This design was run with modified .lib files in place of the original ASAP7 PDK's. Gate delays, capacitances and power were changed (see the excerpt below), so these are not the results of the original ASAP7. The PDK's .lef, .gds and wire RC files are unchanged.

[src/rtl/systolic_skew_feeder_if.sv]
// Load handshake and skewed array-edge outputs of the systolic skew feeder.
interface systolic_skew_feeder_if #(
    parameter int DATA_WIDTH = 32
);
    logic                    load_valid_i;
    logic                    load_ready_o;
    logic [4*DATA_WIDTH-1:0] load_a_i;
    logic [4*DATA_WIDTH-1:0] load_b_i;
    logic [DATA_WIDTH-1:0]   left_o_0;
    logic [DATA_WIDTH-1:0]   left_o_4;
    logic [DATA_WIDTH-1:0]   left_o_8;
    logic [DATA_WIDTH-1:0]   left_o_12;
    logic [DATA_WIDTH-1:0]   up_o_0;
    logic [DATA_WIDTH-1:0]   up_o_1;
    logic [DATA_WIDTH-1:0]   up_o_2;
    logic [DATA_WIDTH-1:0]   up_o_3;
    logic                    clear_o;
    logic                    feed_valid_o;
    logic                    done_o;

    // Loader / observer side
    modport master (
        output load_valid_i, load_a_i, load_b_i,
        input  load_ready_o, left_o_0, left_o_4, left_o_8, left_o_12,
        input  up_o_0, up_o_1, up_o_2, up_o_3, clear_o, feed_valid_o, done_o
    );

    // Feeder side
    modport slave (
        input  load_valid_i, load_a_i, load_b_i,
        output load_ready_o, left_o_0, left_o_4, left_o_8, left_o_12,
        output up_o_0, up_o_1, up_o_2, up_o_3, clear_o, feed_valid_o, done_o
    );
endinterface

[src/rtl/systolic_skew_feeder.sv]
// Loads a 4x4 A and B in four beats, then streams them diagonally skewed
// onto the left and top edges of a 4x4 systolic array.
module systolic_skew_feeder #(
    parameter int DATA_WIDTH = 32
) (
    input  logic                 clk_i,
    input  logic                 rst_i,
    systolic_skew_feeder_if.slave bus
);
    typedef enum logic [2:0] {LOAD, PRIME, STREAM, DRAIN, DONE} state_t;

    state_t      state_reg, state_next;
    logic [1:0]  beat_reg, beat_next;
    logic [2:0]  cnt_reg, cnt_next;   // stream index t, reused as drain counter
    logic        accept;

    // a_mem[row][col], b_mem[row][col]
    logic [DATA_WIDTH-1:0] a_mem [4][4];
    logic [DATA_WIDTH-1:0] b_mem [4][4];

    // Next-state, counter and handshake decode
    always_comb begin
        state_next = state_reg;
        beat_next  = beat_reg;
        cnt_next   = cnt_reg;
        accept     = 1'b0;
        case (state_reg)
            LOAD: begin
                if (bus.load_valid_i) begin
                    accept    = 1'b1;
                    beat_next = beat_reg + 2'd1;
                    if (beat_reg == 2'd3) state_next = PRIME;
                end
            end
            PRIME: begin
                state_next = STREAM;
                cnt_next   = 3'd0;
            end
            STREAM: begin
                if (cnt_reg == 3'd6) begin
                    state_next = DRAIN;
                    cnt_next   = 3'd0;
                end else begin
                    cnt_next = cnt_reg + 3'd1;
                end
            end
            DRAIN: begin
                if (cnt_reg == 3'd2) state_next = DONE;
                else                 cnt_next   = cnt_reg + 3'd1;
            end
            DONE: begin
                state_next = LOAD;
                beat_next  = 2'd0;
            end
            default: begin
                state_next = LOAD;
                beat_next  = 2'd0;
                cnt_next   = 3'd0;
            end
        endcase
    end

    // State and counter registers
    always_ff @(posedge clk_i) begin
        if (rst_i) begin
            state_reg <= LOAD;
            beat_reg  <= 2'd0;
            cnt_reg   <= 3'd0;
        end else begin
            state_reg <= state_next;
            beat_reg  <= beat_next;
            cnt_reg   <= cnt_next;
        end
    end

    // Capture A row k and B column k on each accepted beat; contents are
    // only exposed after a complete load, so they carry no reset.
    always_ff @(posedge clk_i) begin
        if (accept && !rst_i) begin
            for (int j = 0; j < 4; j++) begin
                a_mem[beat_reg][j] <= bus.load_a_i[DATA_WIDTH*j +: DATA_WIDTH];
                b_mem[j][beat_reg] <= bus.load_b_i[DATA_WIDTH*j +: DATA_WIDTH];
            end
        end
    end

    // Per-lane skew: lane gi lags by gi cycles. The output registers are
    // loaded from the next-cycle index so the value for t appears together
    // with feed_valid_o in stream cycle t.
    generate
        for (genvar gi = 0; gi < 4; gi++) begin : g_lane
            logic [3:0]            offset;
            logic                  in_window;
            logic [DATA_WIDTH-1:0] left_reg;
            logic [DATA_WIDTH-1:0] up_reg;

            assign offset    = {1'b0, cnt_next} - 4'(gi);
            assign in_window = (state_next == STREAM) && (offset < 4'd4);

            // Registered lane outputs, zero outside the active diagonal
            always_ff @(posedge clk_i) begin
                if (rst_i) begin
                    left_reg <= '0;
                    up_reg   <= '0;
                end else if (in_window) begin
                    left_reg <= a_mem[gi][offset[1:0]];
                    up_reg   <= b_mem[offset[1:0]][gi];
                end else begin
                    left_reg <= '0;
                    up_reg   <= '0;
                end
            end
        end
    endgenerate

    assign bus.left_o_0     = g_lane[0].left_reg;
    assign bus.left_o_4     = g_lane[1].left_reg;
    assign bus.left_o_8     = g_lane[2].left_reg;
    assign bus.left_o_12    = g_lane[3].left_reg;
    assign bus.up_o_0       = g_lane[0].up_reg;
    assign bus.up_o_1       = g_lane[1].up_reg;
    assign bus.up_o_2       = g_lane[2].up_reg;
    assign bus.up_o_3       = g_lane[3].up_reg;
    assign bus.load_ready_o = (state_reg == LOAD);
    assign bus.clear_o      = (state_reg == PRIME);
    assign bus.feed_valid_o = (state_reg == STREAM);
    assign bus.done_o       = (state_reg == DONE);
endmodule

[src/flat_wrapper.sv]
// flat-port wrapper written by rule: the top's interface ports become plain ports
module systolic_skew_feeder_flat 
#(
    parameter int DATA_WIDTH = 32
)
  (clk_i, rst_i, bus_load_valid_i, bus_load_a_i, bus_load_b_i, bus_load_ready_o, bus_left_o_0, bus_left_o_4, bus_left_o_8, bus_left_o_12, bus_up_o_0, bus_up_o_1, bus_up_o_2, bus_up_o_3, bus_clear_o, bus_feed_valid_o, bus_done_o);
  systolic_skew_feeder_if #(.DATA_WIDTH(DATA_WIDTH)) bus_i ();
  input  logic clk_i;
  input  logic rst_i;
  input wire logic [$bits(bus_i.load_valid_i)-1:0] bus_load_valid_i;
  input wire logic [$bits(bus_i.load_a_i)-1:0] bus_load_a_i;
  input wire logic [$bits(bus_i.load_b_i)-1:0] bus_load_b_i;
  output wire logic [$bits(bus_i.load_ready_o)-1:0] bus_load_ready_o;
  output wire logic [$bits(bus_i.left_o_0)-1:0] bus_left_o_0;
  output wire logic [$bits(bus_i.left_o_4)-1:0] bus_left_o_4;
  output wire logic [$bits(bus_i.left_o_8)-1:0] bus_left_o_8;
  output wire logic [$bits(bus_i.left_o_12)-1:0] bus_left_o_12;
  output wire logic [$bits(bus_i.up_o_0)-1:0] bus_up_o_0;
  output wire logic [$bits(bus_i.up_o_1)-1:0] bus_up_o_1;
  output wire logic [$bits(bus_i.up_o_2)-1:0] bus_up_o_2;
  output wire logic [$bits(bus_i.up_o_3)-1:0] bus_up_o_3;
  output wire logic [$bits(bus_i.clear_o)-1:0] bus_clear_o;
  output wire logic [$bits(bus_i.feed_valid_o)-1:0] bus_feed_valid_o;
  output wire logic [$bits(bus_i.done_o)-1:0] bus_done_o;
  assign bus_i.load_valid_i = bus_load_valid_i;
  assign bus_i.load_a_i = bus_load_a_i;
  assign bus_i.load_b_i = bus_load_b_i;
  assign bus_load_ready_o = bus_i.load_ready_o;
  assign bus_left_o_0 = bus_i.left_o_0;
  assign bus_left_o_4 = bus_i.left_o_4;
  assign bus_left_o_8 = bus_i.left_o_8;
  assign bus_left_o_12 = bus_i.left_o_12;
  assign bus_up_o_0 = bus_i.up_o_0;
  assign bus_up_o_1 = bus_i.up_o_1;
  assign bus_up_o_2 = bus_i.up_o_2;
  assign bus_up_o_3 = bus_i.up_o_3;
  assign bus_clear_o = bus_i.clear_o;
  assign bus_feed_valid_o = bus_i.feed_valid_o;
  assign bus_done_o = bus_i.done_o;
  systolic_skew_feeder #(.DATA_WIDTH(DATA_WIDTH)) u_core (.clk_i(clk_i), .rst_i(rst_i), .bus(bus_i));
endmodule
[config.mk]
export PLATFORM = asap7
export DESIGN_NAME = systolic_skew_feeder_flat
export DESIGN_NICKNAME = d
export VERILOG_FILES = /design/src/rtl/systolic_skew_feeder_if.sv /design/src/rtl/systolic_skew_feeder.sv /design/src/flat_wrapper.sv
export SDC_FILE = /design/constraint.sdc
export NUM_CORES = 1
export LEC_CHECK = 0
export ABC_AREA = 1
export ABC_CLOCK_PERIOD_IN_PS = 740
export BUFFER_PORTS_ARGS = -buffer_cell BUFx2_ASAP7_75t_R
export CORE_MARGIN = 1
export CORE_UTILIZATION = 50
export CORNER = TC
export CTS_CLUSTER_DIAMETER = 5
export CTS_CLUSTER_SIZE = 28
export DETAILED_ROUTE_END_ITERATION = 6
export HOLD_SLACK_MARGIN = 2.0
export PLACE_DENSITY = 0.71
export SYNTH_ARGS = -nofsm -noshare
export SYNTH_HDL_FRONTEND = slang
export SYNTH_SLANG_ARGS = --single-unit
export TC_NLDM_LIB_FILES = /design/modified/asap7sc7p5t_AO_RVT_TT_nldm_211120.lib /design/modified/asap7sc7p5t_INVBUF_RVT_TT_nldm_220122.lib /design/modified/asap7sc7p5t_OA_RVT_TT_nldm_211120.lib /design/modified/asap7sc7p5t_SIMPLE_RVT_TT_nldm_211120.lib /design/modified/asap7sc7p5t_SEQ_RVT_TT_nldm_220123.lib
[constraint.sdc]
# times in ps, capacitances in fF
create_clock -name clk_i -period 740 [get_ports clk_i]
set_input_delay 74 -clock clk_i [delete_from_list [all_inputs] [get_ports clk_i]]
set_output_delay 74 -clock clk_i [all_outputs]
set_load 5 [all_outputs]
[asap7_excerpts/config.mk]
# Excerpt of asap7/config.mk
# The design's config.mk overrides what is set with ?=.
export DONT_USE_CELLS          = *x1p*_ASAP7* *xp*_ASAP7*
export DONT_USE_CELLS          += SDF* ICG*
export IO_PLACER_H             ?= M4
export IO_PLACER_V             ?= M5
export PLACE_DENSITY ?= 0.60
export MIN_ROUTING_LAYER       ?= M2
export MIN_CLK_ROUTING_LAYER   ?= M4
export MAX_ROUTING_LAYER       ?= M7
[asap7_excerpts/tech.lef]
# Excerpt of asap7/lef/asap7_tech_1x_201209.lef
LAYER M1
  TYPE ROUTING ;
  DIRECTION VERTICAL ;
  PITCH 0.036 ;
  WIDTH 0.018 ;
END M1
LAYER M2
  TYPE ROUTING ;
  DIRECTION HORIZONTAL ;
  WIDTH 0.018 ;
  PITCH 0.045 0.036 ;
END M2
LAYER M3
  TYPE ROUTING ;
  DIRECTION VERTICAL ;
  PITCH 0.036 ;
  WIDTH 0.018 ;
END M3
LAYER M4
  TYPE ROUTING ;
  DIRECTION HORIZONTAL ;
  PITCH 0.048 ;
  WIDTH 0.024 ;
END M4
LAYER M5
  TYPE ROUTING ;
  DIRECTION VERTICAL ;
  PITCH 0.048 ;
  WIDTH 0.024 ;
END M5
LAYER M6
  TYPE ROUTING ;
  DIRECTION HORIZONTAL ;
  PITCH 0.064 ;
  WIDTH 0.032 ;
END M6
LAYER M7
  TYPE ROUTING ;
  DIRECTION VERTICAL ;
  PITCH 0.064 ;
  WIDTH 0.032 ;
  TYPE ROUTING ;
  DIRECTION VERTICAL ;
END M7
# Excerpt of asap7/lef/asap7sc7p5t_28_R_1x_220121a.lef
SITE asap7sc7p5t
  CLASS CORE ;
  SIZE 0.054 BY 0.270 ;
END asap7sc7p5t
[asap7_excerpts/setRC.tcl]
# Excerpt of asap7/setRC.tcl
# Resistance in kohm and capacitance in fF, per um of wire. Final timing uses extracted values instead.
set_layer_rc -layer M2 -resistance 4.62311E-02 -capacitance 1.84542E-01
set_layer_rc -layer M3 -resistance 3.63251E-02 -capacitance 1.53955E-01
set_layer_rc -layer M4 -resistance 2.03083E-02 -capacitance 1.89434E-01
set_layer_rc -layer M5 -resistance 1.93005E-02 -capacitance 1.71593E-01
set_layer_rc -layer M6 -resistance 1.18619E-02 -capacitance 1.76146E-01
set_layer_rc -layer M7 -resistance 1.25311E-02 -capacitance 1.47030E-01
set_wire_rc -signal -resistance 3.23151E-02 -capacitance 1.73323E-01
set_wire_rc -clock -resistance 5.13971E-02 -capacitance 1.44549E-01
[asap7_excerpts/modified/cells.lib]
/* modified .lib: these are not the original PDK's values */
/* Excerpt of the modified library that the flow read. Cells: for some kinds of gate, the type with
   the most total area after synthesis of the first run. Some cells of the worst setup path after
   synthesis of the first run are included. Delay tables are given for some arcs of that path, cut
   to the rows and columns near its slews and loads. Further tables are examples, with their first
   few index points only. Units and nominal conditions, the same in each file, are given once.
   Everything else is left out. */
/* /design/modified/asap7sc7p5t_AO_RVT_TT_nldm_211120.lib (modified) */
library (asap7sc7p5t_AO_RVT_TT_nldm_211120) {
  delay_model : table_lookup;
  capacitive_load_unit (1,ff);
  leakage_power_unit : "1pW";
  time_unit : "1ps";
  voltage_unit : "1V";
  nom_voltage : 0.7;
  lu_table_template (delay_template_7x7_x1) {
    variable_1 : input_net_transition;
    variable_2 : total_output_net_capacitance;
  }
  power_lut_template (power_template_7x7_x1) {
    variable_1 : input_transition_time;
    variable_2 : total_output_net_capacitance;
  }
  cell (AO21x1_ASAP7_75t_R) {
    area : 0.08748;
    leakage_power () {
      value : 165.013;
    }
    pin (Y) {
      direction : output;
      function : "(A1 * A2) + (B)";
      max_capacitance : 46.08;
      internal_power () {
        related_pin : "B";
        when : "(!A1 * !A2)";
        rise_power (power_template_7x7_x1) {
          index_1 ("5, 10, 20");
          index_2 ("0.72, 1.44, 2.88");
          values ( \
            "0.0737826, 0.076742, 0.0791648", \
            "0.0707458, 0.073538, 0.0760499", \
            "0.0677703, 0.0701236, 0.0732935" \
          );
        }
      }
    }
    pin (A1) {
      direction : input;
      capacitance : 0.700592;
      rise_capacitance : 0.700592;
      fall_capacitance : 0.689824;
    }
    pin (A2) {
      direction : input;
      capacitance : 0.718225;
      rise_capacitance : 0.718225;
      fall_capacitance : 0.717709;
    }
    pin (B) {
      direction : input;
      capacitance : 0.719129;
      rise_capacitance : 0.711283;
      fall_capacitance : 0.719129;
    }
  }
  cell (AOI21x1_ASAP7_75t_R) {
    area : 0.11664;
    pin (Y) {
      direction : output;
      function : "(!A1 * !B) + (!A2 * !B)";
      max_capacitance : 23.04;
      timing () {
        related_pin : "A2";
        timing_sense : negative_unate;
        timing_type : combinational;
        cell_fall (delay_template_7x7_x1) {
          index_1 ("20, 40");
          index_2 ("2.88, 5.76");
          values ( \
            "16.6388, 24.384", \
            "20.5227, 28.8913" \
          );
        }
      }
    }
    pin (A1) {
      direction : input;
      capacitance : 1.40178;
      rise_capacitance : 1.38453;
      fall_capacitance : 1.40178;
    }
    pin (A2) {
      direction : input;
      capacitance : 1.21374;
      rise_capacitance : 1.21374;
      fall_capacitance : 1.21271;
    }
    pin (B) {
      direction : input;
      capacitance : 1.42931;
      rise_capacitance : 1.42931;
      fall_capacitance : 1.42682;
    }
  }
}
/* /design/modified/asap7sc7p5t_INVBUF_RVT_TT_nldm_220122.lib (modified) */
library (asap7sc7p5t_INVBUF_RVT_TT_nldm_211120) {
  lu_table_template (delay_template_7x7_x1) {
    variable_1 : input_net_transition;
    variable_2 : total_output_net_capacitance;
  }
  cell (BUFx2_ASAP7_75t_R) {
    area : 0.0729;
    leakage_power () {
      value : 132.333;
    }
    pin (Y) {
      direction : output;
      function : "A";
      max_capacitance : 92.16;
    }
    pin (A) {
      direction : input;
      capacitance : 0.539622;
      rise_capacitance : 0.539622;
      fall_capacitance : 0.539572;
    }
  }
  cell (BUFx3_ASAP7_75t_R) {
    area : 0.08748;
    pin (Y) {
      direction : output;
      function : "A";
      max_capacitance : 92.16;
      timing () {
        related_pin : "A";
        timing_sense : positive_unate;
        timing_type : combinational;
        cell_rise (delay_template_7x7_x1) {
          index_1 ("20, 40");
          index_2 ("2.88, 5.76, 11.52, 23.04");
          values ( \
            "32.3343, 38.2846, 49.3609, 71.1822", \
            "39.858, 45.9079, 57.1238, 78.9218" \
          );
        }
      }
    }
    pin (A) {
      direction : input;
      capacitance : 0.635886;
      rise_capacitance : 0.635886;
      fall_capacitance : 0.635862;
    }
  }
  cell (INVx1_ASAP7_75t_R) {
    area : 0.04374;
    leakage_power () {
      value : 55.2515;
    }
    pin (Y) {
      direction : output;
      function : "!A";
      max_capacitance : 46.08;
      timing () {
        related_pin : "A";
        timing_sense : negative_unate;
        timing_type : combinational;
        cell_rise (delay_template_7x7_x1) {
          index_1 ("40, 80");
          index_2 ("1.44, 2.88, 5.76, 11.52");
          values ( \
            "19.0427, 25.9772, 36.7649, 57.512", \
            "25.8734, 35.6414, 49.974, 71.7169" \
          );
        }
      }
    }
    pin (A) {
      direction : input;
      capacitance : 0.657124;
      rise_capacitance : 0.657124;
      fall_capacitance : 0.656826;
    }
  }
}
/* /design/modified/asap7sc7p5t_OA_RVT_TT_nldm_211120.lib (modified) */
library (asap7sc7p5t_OA_RVT_TT_nldm_211120) {
  lu_table_template (delay_template_7x7_x1) {
    variable_1 : input_net_transition;
    variable_2 : total_output_net_capacitance;
  }
  cell (OA21x2_ASAP7_75t_R) {
    area : 0.10206;
    leakage_power () {
      value : 305.854;
    }
    pin (Y) {
      direction : output;
      function : "(A1 * B) + (A2 * B)";
      max_capacitance : 92.16;
      timing () {
        related_pin : "A1";
        timing_sense : positive_unate;
        timing_type : combinational;
        cell_rise (delay_template_7x7_x1) {
          index_1 ("5, 10, 20");
          index_2 ("1.44, 2.88, 5.76");
          values ( \
            "30.5006, 35.8334, 45.0893", \
            "32.6998, 38.029, 47.2735", \
            "37.4866, 42.7348, 51.9956" \
          );
        }
      }
    }
    pin (A1) {
      direction : input;
      capacitance : 0.593512;
      rise_capacitance : 0.585445;
      fall_capacitance : 0.593512;
    }
    pin (A2) {
      direction : input;
      capacitance : 0.625833;
      rise_capacitance : 0.624799;
      fall_capacitance : 0.625833;
    }
    pin (B) {
      direction : input;
      capacitance : 0.61274;
      rise_capacitance : 0.61274;
      fall_capacitance : 0.604669;
    }
  }
}
/* /design/modified/asap7sc7p5t_SIMPLE_RVT_TT_nldm_211120.lib (modified) */
library (asap7sc7p5t_SIMPLE_RVT_TT_nldm_211120) {
  lu_table_template (delay_template_7x7_x1) {
    variable_1 : input_net_transition;
    variable_2 : total_output_net_capacitance;
  }
  power_lut_template (power_template_7x7_x1) {
    variable_1 : input_transition_time;
    variable_2 : total_output_net_capacitance;
  }
  cell (AND3x1_ASAP7_75t_R) {
    area : 0.08748;
    leakage_power () {
      value : 174.315;
    }
    pin (Y) {
      direction : output;
      function : "(A * B * C)";
      max_capacitance : 46.08;
      timing () {
        related_pin : "B";
        timing_sense : positive_unate;
        timing_type : combinational;
        cell_rise (delay_template_7x7_x1) {
          index_1 ("40, 80, 160");
          index_2 ("0.72, 1.44, 2.88");
          values ( \
            "33.8865, 38.193, 45.5197", \
            "40.424, 44.7595, 52.2237", \
            "49.3621, 53.9279, 61.5142" \
          );
        }
      }
    }
    pin (A) {
      direction : input;
      capacitance : 0.695911;
      rise_capacitance : 0.69514;
      fall_capacitance : 0.695911;
    }
    pin (B) {
      direction : input;
      capacitance : 0.652558;
      rise_capacitance : 0.652558;
      fall_capacitance : 0.638499;
    }
    pin (C) {
      direction : input;
      capacitance : 0.651702;
      rise_capacitance : 0.651702;
      fall_capacitance : 0.636347;
    }
  }
  cell (NAND2x1_ASAP7_75t_R) {
    area : 0.08748;
    leakage_power () {
      value : 130.467;
    }
    pin (Y) {
      direction : output;
      function : "(!A) + (!B)";
      max_capacitance : 46.08;
      timing () {
        related_pin : "A";
        timing_sense : negative_unate;
        timing_type : combinational;
        cell_rise (delay_template_7x7_x1) {
          index_1 ("5, 10");
          index_2 ("0.72, 1.44, 2.88");
          values ( \
            "13.9053, 17.8773, 25.6246", \
            "16.2039, 20.3064, 28.0277" \
          );
        }
      }
    }
    pin (A) {
      direction : input;
      capacitance : 1.27734;
      rise_capacitance : 1.27734;
      fall_capacitance : 1.23062;
    }
    pin (B) {
      direction : input;
      capacitance : 1.27753;
      rise_capacitance : 1.27561;
      fall_capacitance : 1.27753;
    }
  }
  cell (NOR2x1_ASAP7_75t_R) {
    area : 0.08748;
    leakage_power () {
      value : 88.6278;
    }
    pin (Y) {
      direction : output;
      function : "(!A * !B)";
      max_capacitance : 46.08;
      timing () {
        related_pin : "B";
        timing_sense : negative_unate;
        timing_type : combinational;
        cell_rise (delay_template_7x7_x1) {
          index_1 ("20, 40, 80");
          index_2 ("0.72, 1.44");
          values ( \
            "17.3118, 22.3135", \
            "22.1026, 28.7836", \
            "28.0594, 37.1648" \
          );
        }
      }
      internal_power () {
        related_pin : "B";
        rise_power (power_template_7x7_x1) {
          index_1 ("5, 10, 20");
          index_2 ("0.72, 1.44");
          values ( \
            "0.164218, 0.167437", \
            "0.159012, 0.163964", \
            "0.155437, 0.158076" \
          );
        }
      }
    }
    pin (A) {
      direction : input;
      capacitance : 1.31178;
      rise_capacitance : 1.2625;
      fall_capacitance : 1.31178;
    }
    pin (B) {
      direction : input;
      capacitance : 1.33251;
      rise_capacitance : 1.33251;
      fall_capacitance : 1.32927;
    }
  }
  cell (OR2x2_ASAP7_75t_R) {
    area : 0.08748;
    leakage_power () {
      value : 172.714;
    }
    pin (Y) {
      direction : output;
      function : "(A) + (B)";
      max_capacitance : 92.16;
      timing () {
        related_pin : "A";
        timing_sense : positive_unate;
        timing_type : combinational;
        cell_rise (delay_template_7x7_x1) {
          index_1 ("5, 10");
          index_2 ("1.44, 2.88, 5.76");
          values ( \
            "30.6518, 36.2409, 46.2391", \
            "33.5744, 39.1899, 49.1928" \
          );
        }
      }
    }
    pin (A) {
      direction : input;
      capacitance : 0.724605;
      rise_capacitance : 0.708505;
      fall_capacitance : 0.724605;
    }
    pin (B) {
      direction : input;
      capacitance : 0.744693;
      rise_capacitance : 0.744693;
      fall_capacitance : 0.742969;
    }
  }
  cell (XOR2x2_ASAP7_75t_R) {
    area : 0.16038;
    leakage_power () {
      value : 291.94;
    }
    pin (Y) {
      direction : output;
      function : "(A * !B) + (!A * B)";
      max_capacitance : 92.16;
      timing () {
        related_pin : "A";
        timing_sense : positive_unate;
        timing_type : combinational;
        when : "!B";
        cell_rise (delay_template_7x7_x1) {
          index_1 ("5, 10");
          index_2 ("1.44, 2.88, 5.76");
          values ( \
            "27.1009, 31.697, 39.5741", \
            "28.5201, 33.1131, 40.9901" \
          );
        }
      }
    }
    pin (A) {
      direction : input;
      capacitance : 1.32601;
      rise_capacitance : 1.20837;
      fall_capacitance : 1.32601;
    }
    pin (B) {
      direction : input;
      capacitance : 1.39972;
      rise_capacitance : 1.39972;
      fall_capacitance : 1.38865;
    }
  }
}
/* /design/modified/asap7sc7p5t_SEQ_RVT_TT_nldm_220123.lib (modified) */
library (asap7sc7p5t_SEQ_RVT_TT_nldm_220123) {
  lu_table_template (delay_template_7x7) {
    variable_1 : input_net_transition;
    variable_2 : total_output_net_capacitance;
  }
  power_lut_template (passive_power_template_7x1) {
    variable_1 : input_transition_time;
  }
  cell (DFFHQNx1_ASAP7_75t_R) {
    area : 0.2916;
    leakage_power () {
      value : 310.145;
    }
    pin (QN) {
      direction : output;
      function : "IQN";
      max_capacitance : 46.08;
      timing () {
        related_pin : "CLK";
        timing_sense : non_unate;
        timing_type : rising_edge;
        cell_fall (delay_template_7x7) {
          index_1 ("5, 10, 20");
          index_2 ("2.88, 5.76");
          values ( \
            "95.4907, 115.621", \
            "98.3066, 118.438", \
            "103.606, 123.742" \
          );
        }
      }
    }
    pin (CLK) {
      direction : input;
      capacitance : 0.488978;
      rise_capacitance : 0.488701;
      fall_capacitance : 0.488978;
      internal_power () {
        when : "(!D * !QN)";
        fall_power (passive_power_template_7x1) {
          index_1 ("5, 10, 20");
          values ( \
            "0.367256, 0.365059, 0.361284" \
          );
        }
      }
    }
    pin (D) {
      direction : input;
      capacitance : 0.575587;
      rise_capacitance : 0.575587;
      fall_capacitance : 0.572377;
    }
    ff (IQN,IQNN) {
      clocked_on : "CLK";
      next_state : "!D";
    }
  }
}
(results with the modified .lib)
# ---- Word level (Yosys, flattened, before mapping)
# Memories as Yosys holds them, arrays and structs flattened. A register that Yosys moved wholly into a read port is not among the register bits.
# Cells that the tools add are included.
dict set report classes {
  n_addsub 5
  magnitude_cmp 10
  n_eq_ne 9
  n_mux 29
  bitwise_logic 10
  n_reduce_logical 15
}
# operator n
set ops {}
lappend ops {{32-bit 2-to-1 mux} 9}
lappend ops {{32-bit binary-select mux with 2-bit select} 4}
lappend ops {{128-bit 2-to-1 mux} 1}
lappend ops {{32-bit demux with 2-bit select} 1}
lappend ops {{3-bit 2-to-1 mux} 6}
lappend ops {{3-bit >= comparator (second input constant)} 5}
lappend ops {{2-bit inverter with 3-bit output} 5}
lappend ops {{3-bit by 2-bit equality test with 1-bit output (second input constant)} 4}
lappend ops {{4-bit by 3-bit less-than comparator with 1-bit output (second input constant)} 3}
lappend ops {{3-bit one-hot mux with 4 select lines} 1}
lappend ops {{2-bit OR reduction} 5}
lappend ops {{3-bit one-hot mux with 3 select lines} 1}
lappend ops {{3-bit by 2-bit subtractor with 4-bit output (second input constant)} 2}
lappend ops {{3-bit equality test (second input constant)} 2}
lappend ops {{1-bit logical AND} 6}
lappend ops {{1-bit inverter} 5}
lappend ops {{1-bit 2-to-1 mux} 4}
lappend ops {{2-bit one-hot mux with 2 select lines} 1}
lappend ops {{3-bit by 1-bit subtractor with 4-bit output (second input constant)} 1}
lappend ops {{3-bit by 1-bit adder with 3-bit output (second input constant)} 1}
lappend ops {{3-bit by 1-bit equality test with 1-bit output (second input constant)} 1}
lappend ops {{3-bit logical NOT} 1}
lappend ops {{3-bit by 1-bit less-than comparator with 1-bit output (second input constant)} 1}
lappend ops {{3-bit less-than comparator (second input constant)} 1}
lappend ops {{7 further kinds} 7}
dict set report word_totals {
  regBits 136
  ram_bits 1024
  input_bits 259
  output_inout_bits 260
  word_cells 87
  memories 2
}
# memory depth word_bits read_ports rd_clocked_by_memory_dff wr line_no
set memory_table {}
lappend memory_table {u_core.a_mem 4 128 4 0 1 systolic_skew_feeder.sv:18} ;# logic [DATA_WIDTH-1:0] a_mem [4][4];
lappend memory_table {u_core.b_mem 4 128 4 4 4 systolic_skew_feeder.sv:19} ;# logic [DATA_WIDTH-1:0] b_mem [4][4];

# ---- Longest topological paths before layout
# Gate-level depths: netlist of the first run.
dict set report logic_depth {
  word_depth 8
  ltp_mapped 14
  mapped_depth_nobuf 10
}

# ---- Worst setup path before layout of the first run
# OpenSTA, ideal clock, no wires.
dict set report synth_path {
  path_kind {register -> register}
  startpoint {register u_core.cnt_reg[1]}
  endpoint {register u_core.g_lane[1].left_reg[11], in the netlist u_core.bus.left_o_4[11]}
  setup_time_ps 34.9
  arrival_ps 451.4
  required_time_ps 705.1
  path_slack_ps 253.7
  stages_incl_launch_ff 12
  n_path_buf 3
  synth_period_minus_slack_ps 486.3
  cell_sequence {DFFHQNx1 -> INVx1 -> AND3x1 -> AOI21x1 -> AOI21x1 -> BUFx6f -> INVx2 -> NOR2x1 -> BUFx3 -> BUFx2 -> AOI22x1 -> AOI21x1}
}
dict set report synth_between {
  elab_chain_len 8
  elab_cells_between_ends 19
  cone_classes {2 x add/sub; 1 x order compare; 3 x eq/ne; 9 x mux; 2 x bitwise; 2 x reduce/logical}
}
# item line_no
set synth_lines {}
lappend synth_lines {{start, declared} systolic_skew_feeder.sv:14} ;# logic [2:0] cnt_reg, cnt_next;
lappend synth_lines {{start signal, assigned} systolic_skew_feeder.sv:72} ;# cnt_reg <= cnt_next;
lappend synth_lines {{3-bit by 1-bit adder with 3-bit output, or another cell as far along} {systolic_skew_feeder.sv:44, systolic_skew_feeder.sv:49}}
lappend synth_lines {{3-bit 2-to-1 mux (on tied branches)} {systolic_skew_feeder.sv:40, systolic_skew_feeder.sv:48}}
lappend synth_lines {{3-bit one-hot mux with 3 select lines} systolic_skew_feeder.sv:27} ;# case (state_reg)
lappend synth_lines {{3-bit by 1-bit subtractor with 4-bit output} systolic_skew_feeder.sv:97} ;# assign offset = {1'b0, cnt_next} - 4'(gi);
lappend synth_lines {{4-bit by 3-bit less-than comparator with 1-bit output / 2-bit inverter with 3-bit output (equally long branches)} {systolic_skew_feeder.sv:98, systolic_skew_feeder.sv:106}}
lappend synth_lines {{1-bit logical AND / 32-bit binary-select mux with 2-bit select (equally long branches)} {systolic_skew_feeder.sv:98, systolic_skew_feeder.sv:106}}
lappend synth_lines {{1-bit inverter (no source line) / 32-bit 2-to-1 mux (equally long branches)} n/a}
lappend synth_lines {{2-bit OR reduction (no source line) / 32-bit 2-to-1 mux (equally long branches)} n/a}
lappend synth_lines {{end signal, assigned} systolic_skew_feeder.sv:106} ;# left_reg <= a_mem[gi][offset[1:0]];
lappend synth_lines {{end, declared} systolic_skew_feeder.sv:94} ;# logic [DATA_WIDTH-1:0] left_reg;
# Several ways; a longest one is shown, not always the timed one. The select of a mux whose other input is x is not followed.
# A chain may end at the register's enable or synchronous reset.

# ---- Worst setup path after layout of the first run
dict set report layout_path {
  startpoint {register u_core.state_reg[0]}
  endpoint {register u_core.g_lane[1].left_reg[8], in the netlist u_core.bus.left_o_4[8]}
}
dict set report layout_between {
  elab_chain_len 8
  elab_cells_between_ends 22
  cone_classes {1 x add/sub; 1 x order compare; 5 x eq/ne; 9 x mux; 2 x bitwise; 4 x reduce/logical}
}
# item line_no
set layout_lines {}
lappend layout_lines {{start, declared} systolic_skew_feeder.sv:12} ;# state_t state_reg, state_next;
lappend layout_lines {{start signal, assigned} systolic_skew_feeder.sv:70} ;# state_reg <= state_next;
lappend layout_lines {{3-bit equality test / 3-bit logical NOT (equally long branches)} systolic_skew_feeder.sv:27}
lappend layout_lines {{2-bit OR reduction (no source line)} n/a}
lappend layout_lines {{3-bit one-hot mux with 3 select lines} systolic_skew_feeder.sv:27}
lappend layout_lines {{3-bit by 1-bit subtractor with 4-bit output} systolic_skew_feeder.sv:97}
lappend layout_lines {{4-bit by 3-bit less-than comparator with 1-bit output / 2-bit inverter with 3-bit output (equally long branches)} {systolic_skew_feeder.sv:98, systolic_skew_feeder.sv:106}}
lappend layout_lines {{1-bit logical AND / 32-bit binary-select mux with 2-bit select (equally long branches)} {systolic_skew_feeder.sv:98, systolic_skew_feeder.sv:106}}
lappend layout_lines {{1-bit inverter (no source line) / 32-bit 2-to-1 mux (equally long branches)} n/a}
lappend layout_lines {{2-bit OR reduction (no source line) / 32-bit 2-to-1 mux (equally long branches)} n/a}
# Several ways; a longest one is shown, not always the timed one. The select of a mux whose other input is x is not followed.

# ---- Cells and area after synthesis of the first run, for the excerpt's cell types
# cell n area_um2
set synth_cells_by_type {}
lappend synth_cells_by_type {DFFHQNx1 1288 375.581}
lappend synth_cells_by_type {AO21x1 1409 123.259}
lappend synth_cells_by_type {NOR2x1 1096 95.878}
lappend synth_cells_by_type {AOI21x1 521 60.769}
lappend synth_cells_by_type {INVx1 716 31.318}
lappend synth_cells_by_type {BUFx2 236 17.204}
lappend synth_cells_by_type {NAND2x1 196 17.146}
lappend synth_cells_by_type {BUFx3 149 13.035}
lappend synth_cells_by_type {OR2x2 63 5.511}
lappend synth_cells_by_type {AND3x1 12 1.050}
lappend synth_cells_by_type {XOR2x2 3 0.481}
lappend synth_cells_by_type {OA21x2 4 0.408}
lappend synth_cells_by_type {{types not in the excerpt (15)} 188 28.300}
lappend synth_cells_by_type {total 5881 769.941}

# ---- Cell delays on the worst setup path before layout of the first run
# OpenSTA, ideal clock, no wires.
dict set report synth_path_start {
  path_kind {register -> register}
  launch_clock_arrival_ps 0.0
}
# cell pins edges in_slew_ps fanout load_fF cell_delay_ps t_out_ps
set synth_arcs {}
lappend synth_arcs {DFFHQNx1 CLK->QN rise->fall 0.0 3 3.37 96.1 96.1}
lappend synth_arcs {INVx1 A->Y fall->rise 61.7 4 4.64 39.0 135.1}
lappend synth_arcs {AND3x1 B->Y rise->rise 48.8 2 2.73 46.2 181.4}
lappend synth_arcs {AOI21x1 A2->Y rise->fall 33.9 3 3.70 21.7 203.1}
lappend synth_arcs {AOI21x1 A2->Y fall->rise 30.4 1 1.21 17.2 220.2}
lappend synth_arcs {BUFx6f A->Y rise->rise 19.9 9 9.47 35.2 255.5}
lappend synth_arcs {INVx2 A->Y rise->fall 25.9 6 6.07 18.8 274.3}
lappend synth_arcs {NOR2x1 B->Y fall->rise 23.0 2 1.18 21.4 295.7}
lappend synth_arcs {BUFx3 A->Y rise->rise 25.9 10 6.29 41.6 337.2}
lappend synth_arcs {BUFx2 A->Y rise->rise 32.3 10 15.19 76.4 413.6}
lappend synth_arcs {AOI22x1 A2->Y rise->fall 99.2 1 1.21 23.5 437.1}
lappend synth_arcs {AOI21x1 A2->Y fall->rise 30.2 1 0.58 14.3 451.4}
dict set report synth_path_end {
  arrival_ps 451.4
  required_time_ps 705.1
  path_slack_ps 253.7
}

(results with the modified .lib)
==> results.json, run 1 <==
{
  "internal_power_mw": 4.16,
  "status": "finished clean",
  "slew_viol_final": 0,
  "cp-end-kind": "flip-flop",
  "seq_power_share_pct": 37.0,
  "swShare_pct": 35.3,
  "fin_nets": 7840,
  "htree_levels": 4,
  "timing.critical_path.buf_inv": 5,
  "worst_setup_path_start_kind": "flip-flop",
  "area_growth_pct": 25.2,
  "nFillCells": 7116,
  "synth_xor_area_share_pct": 0.0625,
  "critPathKind": "reg -> reg",
  "fin_setup_tns_ps": 0,
  "wl_m4_mm": 1.92,
  "rsz0062_at_grt": "false",
  "layout_commonest_cell": "BUFx2",
  "drt_pass1_iterations": 4,
  "yosysSeqAreaShare_pct": 48.8,
  "arrival_ps": 830,
  "p_clk_share_pct": 40.7,
  "dieArea_mm2": 0.00170,
  "fin_crit_ps": 686,
  "power.total_mw": 6.44,
  "path_clk_slew_ps": 17,
  "coreArea_mm2": 0.00153,
  "yosys_warnings": 1,
  "post-route-period-util_pct": 92.7,
  "comb_power_share_pct": 22.3,
  "path_max_fanout": 45,
  "drtIter0Drc": 1272,
  "hpwl_mm": 11.6,
  "wl_m2_mm": 7.24,
  "finalSetupViolCount": 0,
  "hp-class": "in -> reg",
  "ant_nets": 0,
  "grt_pass1_vias": 52442,
  "grt_pass1_wl_mm": 28.7,
  "drc_errors": 0,
  "synth-simple-area-share_pct": 15.7,
  "synth_comb_area_leader": "compound AO/OA/AOI/OAI gates",
  "synth_compound_area_share_pct": 26.7,
  "worst_pin_slew_ps": 311,
  "hold_violations": 0,
  "p_switching_mw": 2.28,
  "num_rows": 145,
  "worstPathRequired_ps": 883,
  "reg.largest.list": "u_core.a_mem (512), u_core.b_mem (512)",
  "vias_per_cell": 6.98,
  "postCtsHoldBufs": 1295,
  "clockBufferDepth": 3,
  "fin_skew_ps": 17.7,
  "overflow": 0,
  "wl_m3_mm": 9.07,
  "postLayoutCoreUtil_pct": 62.8,
  "crit_slowest_cell": "DFFHQNx1",
  "vdd_drop_max_uv": 3050,
  "num_vias": 56354,
  "insertion_delay_ps": 185,
  "cts_sinks": 1288,
  "synth-adder-area-share_pct": 0,
  "track_usage_pct": 13.2,
  "avgRoutedWirePerCell_um": 2.34,
  "cts-buffers-inserted": 153,
  "post-cts-setup-buffers": 0,
  "cp_top_family": "buffers and inverters",
  "synth_seq_cells": 1288,
  "syn_inst": 5881,
  "synth_nets": 6140,
  "die_h_um": 41.2,
  "diodes": 0,
  "portBuffers": 518,
  "cap_violations": 0,
  "syn_avg_cell_area_um2": 0.131,
  "grt_start_max_net_pins": 91,
  "relSlewSlack_pct": 2.95,
  "io_pins": 519,
  "fmax_mhz": 1460,
  "syn_area_um2": 770,
  "synth_cell_types": 27,
  "cts_root_buf": "BUFx8",
  "post_cts_resized": 0,
  "gp_congestion": 0.566,
  "final_cell_mix": "BUFx2, AO21x1, DFFHQNx1, NOR2x1, INVx1",
  "leakage_nw": 1020,
  "finalWirelength_mm": 18.9,
  "max_stage_delay_ps": 133,
  "start_util_pct": 50.2,
  "drive_gt1_share_pct": 30.4,
  "die_w_um": 41.2,
  "cp_cell_sequence": "INVx2 -> AND3x2 -> NAND2x1 -> AOI21x1 -> BUFx6f -> BUFx6f -> BUFx6f -> OR2x2 -> AOI21x1 -> INVx1 -> AOI21x1",
  "cts_tree": "done",
  "p_per_area_mw_per_mm2": 6680
}
[final cells by class]
cell class	count	area [µm²]	area share (%)
inverters	722	31.9	3.31
clock buffers	184	52.9	5.49
repair buffers	1966	150	15.6
flip-flops and latches	1288	376	39.0
clock inverters	100	15.5	1.61
well taps	363	10.6	1.10
multi-input cells	3450	327	33.9
[synth_stat cells (all sizes together)]
| master | n | share of area (%) |
|---|---|---|
| OR2 | 63 | 0.72 |
| OA21 | 4 | 0.053 |
| DFFHQN | 1288 | 49 |
| AOI21 | 521 | 7.9 |
| XOR2 | 3 | 0.062 |
| BUF | 421 | 4.6 |
| INV | 722 | 4.1 |
| AND4 | 1 | 0.013 |
| AO21 | 1409 | 16 |
| AOI211 | 66 | 1.5 |
| AND2 | 7 | 0.080 |
| NAND3 | 3 | 0.062 |
| NAND2 | 197 | 2.2 |
| AOI22 | 65 | 1.2 |
| AND3 | 13 | 0.15 |
| NOR2 | 1096 | 12 |
| OAI21 | 2 | 0.030 |
[kinds of logic (layout without fill, tap and decap cells)]
| logic type | after synthesis | after routing |
|---|---|---|
| simple gates | 1380 | 1380 |
| compound gates | 2067 | 2067 |
| buf+inv | 1143 | 2972 |
| xor+xnor | 3 | 3 |
| flops | 1288 | 1288 |
[tightest hold or removal path, cell delays in order]
cell and delay, ps:
BUFx2 22, BUFx2 27, BUFx2 28, BUFx2 43, AO21x1 27
[stage by stage]
step | instance area, µm² | instances | hold slack [ps] | setup slack [ps]
5_1_grt | 964 | 8073 | 3.83 | 41.0
4_1_cts | 964 | 8073 | 2.02 | 77.4
3_5_place_dp | 801 | 6494 | 101 | 99.5
6_report | 964 | 8073 | 17.7 | 53.9
2_1_floorplan | 770 | 5881 | 75.5 | 254
3_3_place_gp | 801 | 6494 | 99.8 | 105
[worst paths after layout]
kind         slack (ps)  cells after the start                     end                start
max                  54                     11  u_core.bus.left_o_4[8]  u_core.state_reg[0]
min                  18                      5     u_core.a_mem[1][71]     bus_load_a_i[39]
max reg2reg          54                     11  u_core.bus.left_o_4[8]  u_core.state_reg[0]
min reg2reg          86                      2  u_core.bus.left_o_0[1]  u_core.a_mem[0][97]
[power groups by stage]
stage	Clock, mW	Combinational (mW)	Sequential, mW
after floorplan	0	1.06	2.38
after global placement	0	1.16	2.42
after detailed placement	0	1.18	2.42
after CTS	2.63	1.42	2.38
after global routing	2.71	1.51	2.41
final	2.62	1.44	2.38
[layer usage]
layer	track usage [%]	share of wire, %
M2	30.9	38
M5	3.23	3.5
M7	0	0
M6	0	0
M3	26.7	48
M4	3.43	10
No activity file was read; power rests on OpenSTA's default activity.
==> inputs of run 2 (changes only) <==
CORE_UTILIZATION = 45   (was 50)
PLACE_DENSITY = unset   (was 0.71)
(results with the modified .lib)
==> run 2 against run 1 <==
The run now ends with slew limit unresolved; power rose by 3.0%; final area rose by 1.6%; largest cell class unchanged; critical endpoint is now u_core.bus.up_o_1[15]; highest routed layer is now M6; clock skew rose by 2.5 ps; clock power rose by 8.0%.
==> results.json, run 2 (same netlist as run 1, synthesis figures left out) <==
{
  "status": "complete, but fails checks",
  "violations": "slew limit",
  "wl_m3_mm": 8.86,
  "relSlewSlack_pct": -2.54,
  "cts-buffers-inserted": 168,
  "dieArea_mm2": 0.00188,
  "p_clk_share_pct": 42.7,
  "vdd_drop_max_uv": 2850,
  "path_clk_slew_ps": 18,
  "grt_pass1_vias": 52156,
  "htree_levels": 4,
  "cp-end-kind": "flip-flop",
  "crit_slowest_cell": "DFFHQNx1",
  "wl_m2_mm": 8.04,
  "grt_start_max_net_pins": 101,
  "r2r-end": "u_core.bus.up_o_1[15]",
  "timing.rr.start": "u_core.cnt_reg[1]",
  "reg.largest.list": "u_core.a_mem (512), u_core.b_mem (512)",
  "fin_skew_ps": 20.2,
  "post-route-period-util_pct": 90.1,
  "hpwl_mm": 11.9,
  "comb_power_share_pct": 21.5,
  "leakage_nw": 1040,
  "drt_pass1_iterations": 4,
  "start_util_pct": 45.4,
  "vias_per_cell": 6.86,
  "drive_gt1_share_pct": 31.4,
  "final_cell_mix": "BUFx2, AO21x1, DFFHQNx1, NOR2x1, INVx1",
  "worst_setup_path_start_kind": "flip-flop",
  "die_w_um": 43.4,
  "portBuffers": 518,
  "hp-class": "in -> reg",
  "finalSetupViolCount": 0,
  "gp_congestion": 0.561,
  "finalWirelength_mm": 19.1,
  "arrival_ps": 823,
  "clockBufferDepth": 3,
  "num_rows": 152,
  "max_stage_delay_ps": 107,
  "design_area_um2": 980,
  "holdPathStages": 5,
  "timing.critical_path.buf_inv": 4,
  "cp_cell_sequence": "INVx1 -> AND3x1 -> AOI21x1 -> AOI21x1 -> INVx5 -> NAND2x1 -> INVx3 -> BUFx6f -> AOI22x1 -> AOI21x1",
  "placed_area_um2": 803,
  "critPathKind": "reg -> reg",
  "path_max_fanout": 63,
  "cts_sinks": 1288,
  "diodes": 0,
  "drtIter0Drc": 982,
  "r2r_slack_ps": 73,
  "post_cts_resized": 0,
  "worstPathRequired_ps": 896,
  "cap_violations": 0,
  "ant_nets": 0,
  "p_switching_mw": 2.31,
  "hold_end": "u_core.a_mem[1][63]",
  "seq_power_share_pct": 35.8,
  "area_growth_pct": 27.2,
  "wl_m4_mm": 1.61,
  "nFillCells": 8505,
  "grt_pass1_wl_mm": 28.9,
  "io_pins": 519,
  "track_usage_pct": 12.0,
  "p_per_area_mw_per_mm2": 6770,
  "cts_root_buf": "BUFx8",
  "fin_nets": 7943,
  "fin_setup_tns_ps": 0,
  "drc_errors": 0,
  "swShare_pct": 34.8,
  "die_h_um": 43.4,
  "slew_viol_final": 13,
  "fin_crit_ps": 667,
  "layout_commonest_cell": "BUFx2",
  "worst_pin_slew_ps": 328,
  "cts_tree": "done",
  "coreArea_mm2": 0.00170,
  "num_vias": 56243,
  "overflow": 0,
  "avgRoutedWirePerCell_um": 2.33,
  "cp_top_family": "buffers and inverters",
  "path_common_cell": "AOI21x1",
  "postCtsHoldBufs": 1367,
  "rsz0062_at_grt": "false",
  "r2r_cells": 10,
  "hold_violations": 0,
  "insertion_delay_ps": 188,
  "post-cts-setup-buffers": 0,
  "hp-start": "bus_load_a_i[95]",
  "internal_power_mw": 4.32,
  "fmax_mhz": 1500
}
==> run 2: metrics by stage <==
step	instances	power [mW]	utilization [%]	worst slack, ps	hold slack (ps)
floorplan	5881	3.44	-	254	75.5
detailed placement	6516	3.59	47.4	108	101
finish	8204	6.64	57.8	73.1	8.21
global placement	6516	3.59	47.4	116	100
CTS	8192	6.64	57.7	81.9	-88.4
global route	8204	6.85	57.8	57.3	2.57
==> run 2: worst max-delay path by stage <==
stage | from | depth (start not counted) | end
floorplan | u_core.cnt_reg[1] | 11 | u_core.bus.left_o_4[11]
global placement | u_core.state_reg[0] | 10 | u_core.bus.up_o_1[8]
detailed placement | u_core.state_reg[0] | 10 | u_core.bus.up_o_1[9]
CTS | u_core.cnt_reg[1] | 10 | u_core.bus.up_o_1[30]
global route | u_core.cnt_reg[0] | 10 | u_core.bus.up_o_1[24]
finish | u_core.cnt_reg[1] | 10 | u_core.bus.up_o_1[15]
==> run 2: final cells by class <==
cell class | instances | area (µm²) | share of cell area [%]
clock buffers | 194 | 58.1 | 5.93
clock inverters | 115 | 17.5 | 1.78
inverters | 722 | 31.9 | 3.25
multi-input cells | 3450 | 327 | 33.4
flip-flops and latches | 1288 | 376 | 38.3
well taps | 381 | 11.1 | 1.13
repair buffers | 2054 | 158 | 16.1
==> run 2: tightest hold or removal path: cells and delay by family <==
family | cells | cell delay, ps
buffers and inverters | 4 | 118
AO/OA/AOI/OAI | 1 | 25
==> run 2: power groups by stage <==
| stage | clock network [mW] | logic [mW] | registers [mW] |
|---|---|---|---|
| global placement | 0 | 1.17 | 2.42 |
| detailed placement | 0 | 1.18 | 2.41 |
| floorplan | 0 | 1.06 | 2.38 |
| global route | 2.94 | 1.51 | 2.40 |
| finish | 2.83 | 1.43 | 2.37 |
| CTS | 2.85 | 1.42 | 2.37 |
==> run 2: layer usage <==
layer	global-route usage, %	vias up	share of wire, %
M7	0	-	0
M6	0	0	0.010
M5	2.77	2	3.2
M4	2.96	553	8.4
M3	23.5	2719	46
M2	29.4	30510	42
M1	-	22459	-
==> inputs of run 3 (changes only) <==
CORE_UTILIZATION = 25   (was 45)
(results with the modified .lib)
==> run 3 against run 2 <==
The flow now finishes without violations; routed wire length up 15%; cell count rose by 2.8%; clock-buffer cell count increased by 46; worst hold slack gained 8.0 ps; maximum frequency down 3.8%; sequential share of layout area is 1.3 points lower; worst setup slack worse by 27 ps; combinational power is essentially flat.
==> results.json, run 3 (same netlist as run 1, synthesis figures left out) <==
{
  "p_per_area_mw_per_mm2": 7760,
  "worst_pin_slew_ps": 317,
  "wl_m3_mm": 10.3,
  "cp-end-kind": "flip-flop",
  "grt_pass1_wl_mm": 32.1,
  "hpwl_mm": 14.7,
  "clockBufferDepth": 4,
  "wl_m2_mm": 9.09,
  "ant_nets": 0,
  "io_pins": 519,
  "final_cell_mix": "BUFx2, AO21x1, DFFHQNx1, NOR2x1, INVx1",
  "insertion_delay_ps": 188,
  "path_clk_slew_ps": 17,
  "wl_m4_mm": 1.80,
  "drive_gt1_share_pct": 31.3,
  "area_growth_pct": 31.8,
  "timing.critical_path.buf_inv": 3,
  "overflow": 0,
  "cts_tree": "done",
  "cp_top_family": "simple AND/OR/NAND/NOR gates",
  "path_common_cell": "AOI21x1",
  "crit_slowest_cell": "DFFHQNx2",
  "die_w_um": 57.5,
  "grt_start_max_net_pins": 101,
  "post-cts-setup-buffers": 0,
  "relSlewSlack_pct": 1.05,
  "grt_pass1_vias": 53034,
  "track_usage_pct": 7.84,
  "start_util_pct": 25.1,
  "cts_sinks": 1288,
  "gp_congestion": 0.554,
  "hp-class": "in -> reg",
  "hold_violations": 0,
  "vias_per_cell": 6.74,
  "nFillCells": 13313,
  "num_rows": 205,
  "drt_pass1_iterations": 4,
  "fin_crit_ps": 693,
  "cp_cell_sequence": "NAND3x1 -> NAND2x1 -> AOI21x1 -> BUFx6f -> BUFx6f -> OR2x2 -> AOI21x1 -> INVx1 -> AOI21x1",
  "layout_commonest_cell": "BUFx2",
  "max_stage_delay_ps": 135,
  "worstPathRequired_ps": 888,
  "slew_viol_final": 0,
  "dp_slack_ps": 51.5,
  "placed_area_um2": 808,
  "drc_errors": 0,
  "arrival_ps": 841,
  "path_max_fanout": 45,
  "die_h_um": 57.5,
  "fin_setup_tns_ps": 0,
  "portBuffers": 518,
  "cap_violations": 0,
  "critPathKind": "reg -> reg",
  "design_area_mm2": 0.00102,
  "post-route-period-util_pct": 93.7,
  "rsz0062_at_grt": "false",
  "finalWirelength_mm": 22.0,
  "vdd_drop_max_uv": 3410,
  "leakage_nw": 1090,
  "num_vias": 56858,
  "fmax_mhz": 1440,
  "reg.largest.list": "u_core.a_mem (512), u_core.b_mem (512)",
  "fin_nets": 7909,
  "dieArea_mm2": 0.00331,
  "final.setup.worst_slack_ps": 46.6,
  "worst_setup_path_start_kind": "flip-flop",
  "htree_levels": 4,
  "cts_root_buf": "BUFx16f",
  "coreArea_mm2": 0.00307,
  "status": "finished clean",
  "drtIter0Drc": 1051,
  "cts-buffers-inserted": 203,
  "diodes": 0,
  "finalSetupViolCount": 0,
  "fin_skew_ps": 26.4,
  "avgRoutedWirePerCell_um": 2.61
}
==> run 3: final timing paths <==
kind                                           from                 endpoint  slack (ps)  cells past startpoint
worst max-delay path              u_core.cnt_reg[0]   u_core.bus.left_o_4[5]          47                      9
worst min register to register  u_core.a_mem[1][55]  u_core.bus.left_o_4[23]          89                      3
worst max register to register    u_core.cnt_reg[0]   u_core.bus.left_o_4[5]          47                      9
worst min-delay path               bus_load_a_i[64]      u_core.a_mem[2][32]          16                      5
==> run 3: final cells by class <==
cell class	instances	area [µm²]	share of cell area [%]
Tap cell	617	18.0	1.77
Clock buffer	240	90.6	8.93
Clock inverter	130	20.5	2.02
Multi-Input combinational cell	3450	327	32.2
Timing Repair Buffer	1985	151	14.9
Sequential cell	1288	376	37.0
Inverter	722	31.9	3.14
==> run 3: timing repair <==
| item | 4_1_cts | 5_1_grt |
|---|---|---|
| hold buffers | 1315 | 0 |
| endpoints found under the hold margin | 1035 | 0 |
| resized for setup | 0 | 1 |
| setup endpoints to repair | 0 | 2 |
==> run 3: through the flow <==
stage / util [%] / cells / power [mW] / hold WS, ps
2_1_floorplan: - / 5881 / 3.44 / 75.5
3_3_place_gp: 26.3 / 6747 / 3.58 / 100
3_5_place_dp: 26.3 / 6747 / 3.60 / 101
4_1_cts: 33.1 / 8432 / 7.89 / 2.14
5_1_grt: 33.1 / 8432 / 8.11 / 6.50
6_report: 33.1 / 8432 / 7.88 / 16.3
==> run 3: per-layer routing <==
metal,vias up,global-route usage [%]
M2,30902,18.7
M3,2809,15.7
M5,6,1.85
M1,22417,-
M7,-,0
M6,2,0
M4,722,1.94
==> run 3: worst min-delay path: cells and delay by family <==
family	cells	cell delay (ps)
AOI/OAI and AO/OA	1	24
buffers and inverters	4	120
==> run 3: power by group <==
group / switching, mW / total, mW / internal (mW)
Clock: 1.25 / 4.06 / 2.81
Combinational: 0.720 / 1.44 / 0.720
Sequential: 0.480 / 2.37 / 1.89
Total: 2.45 / 7.88 / 5.42
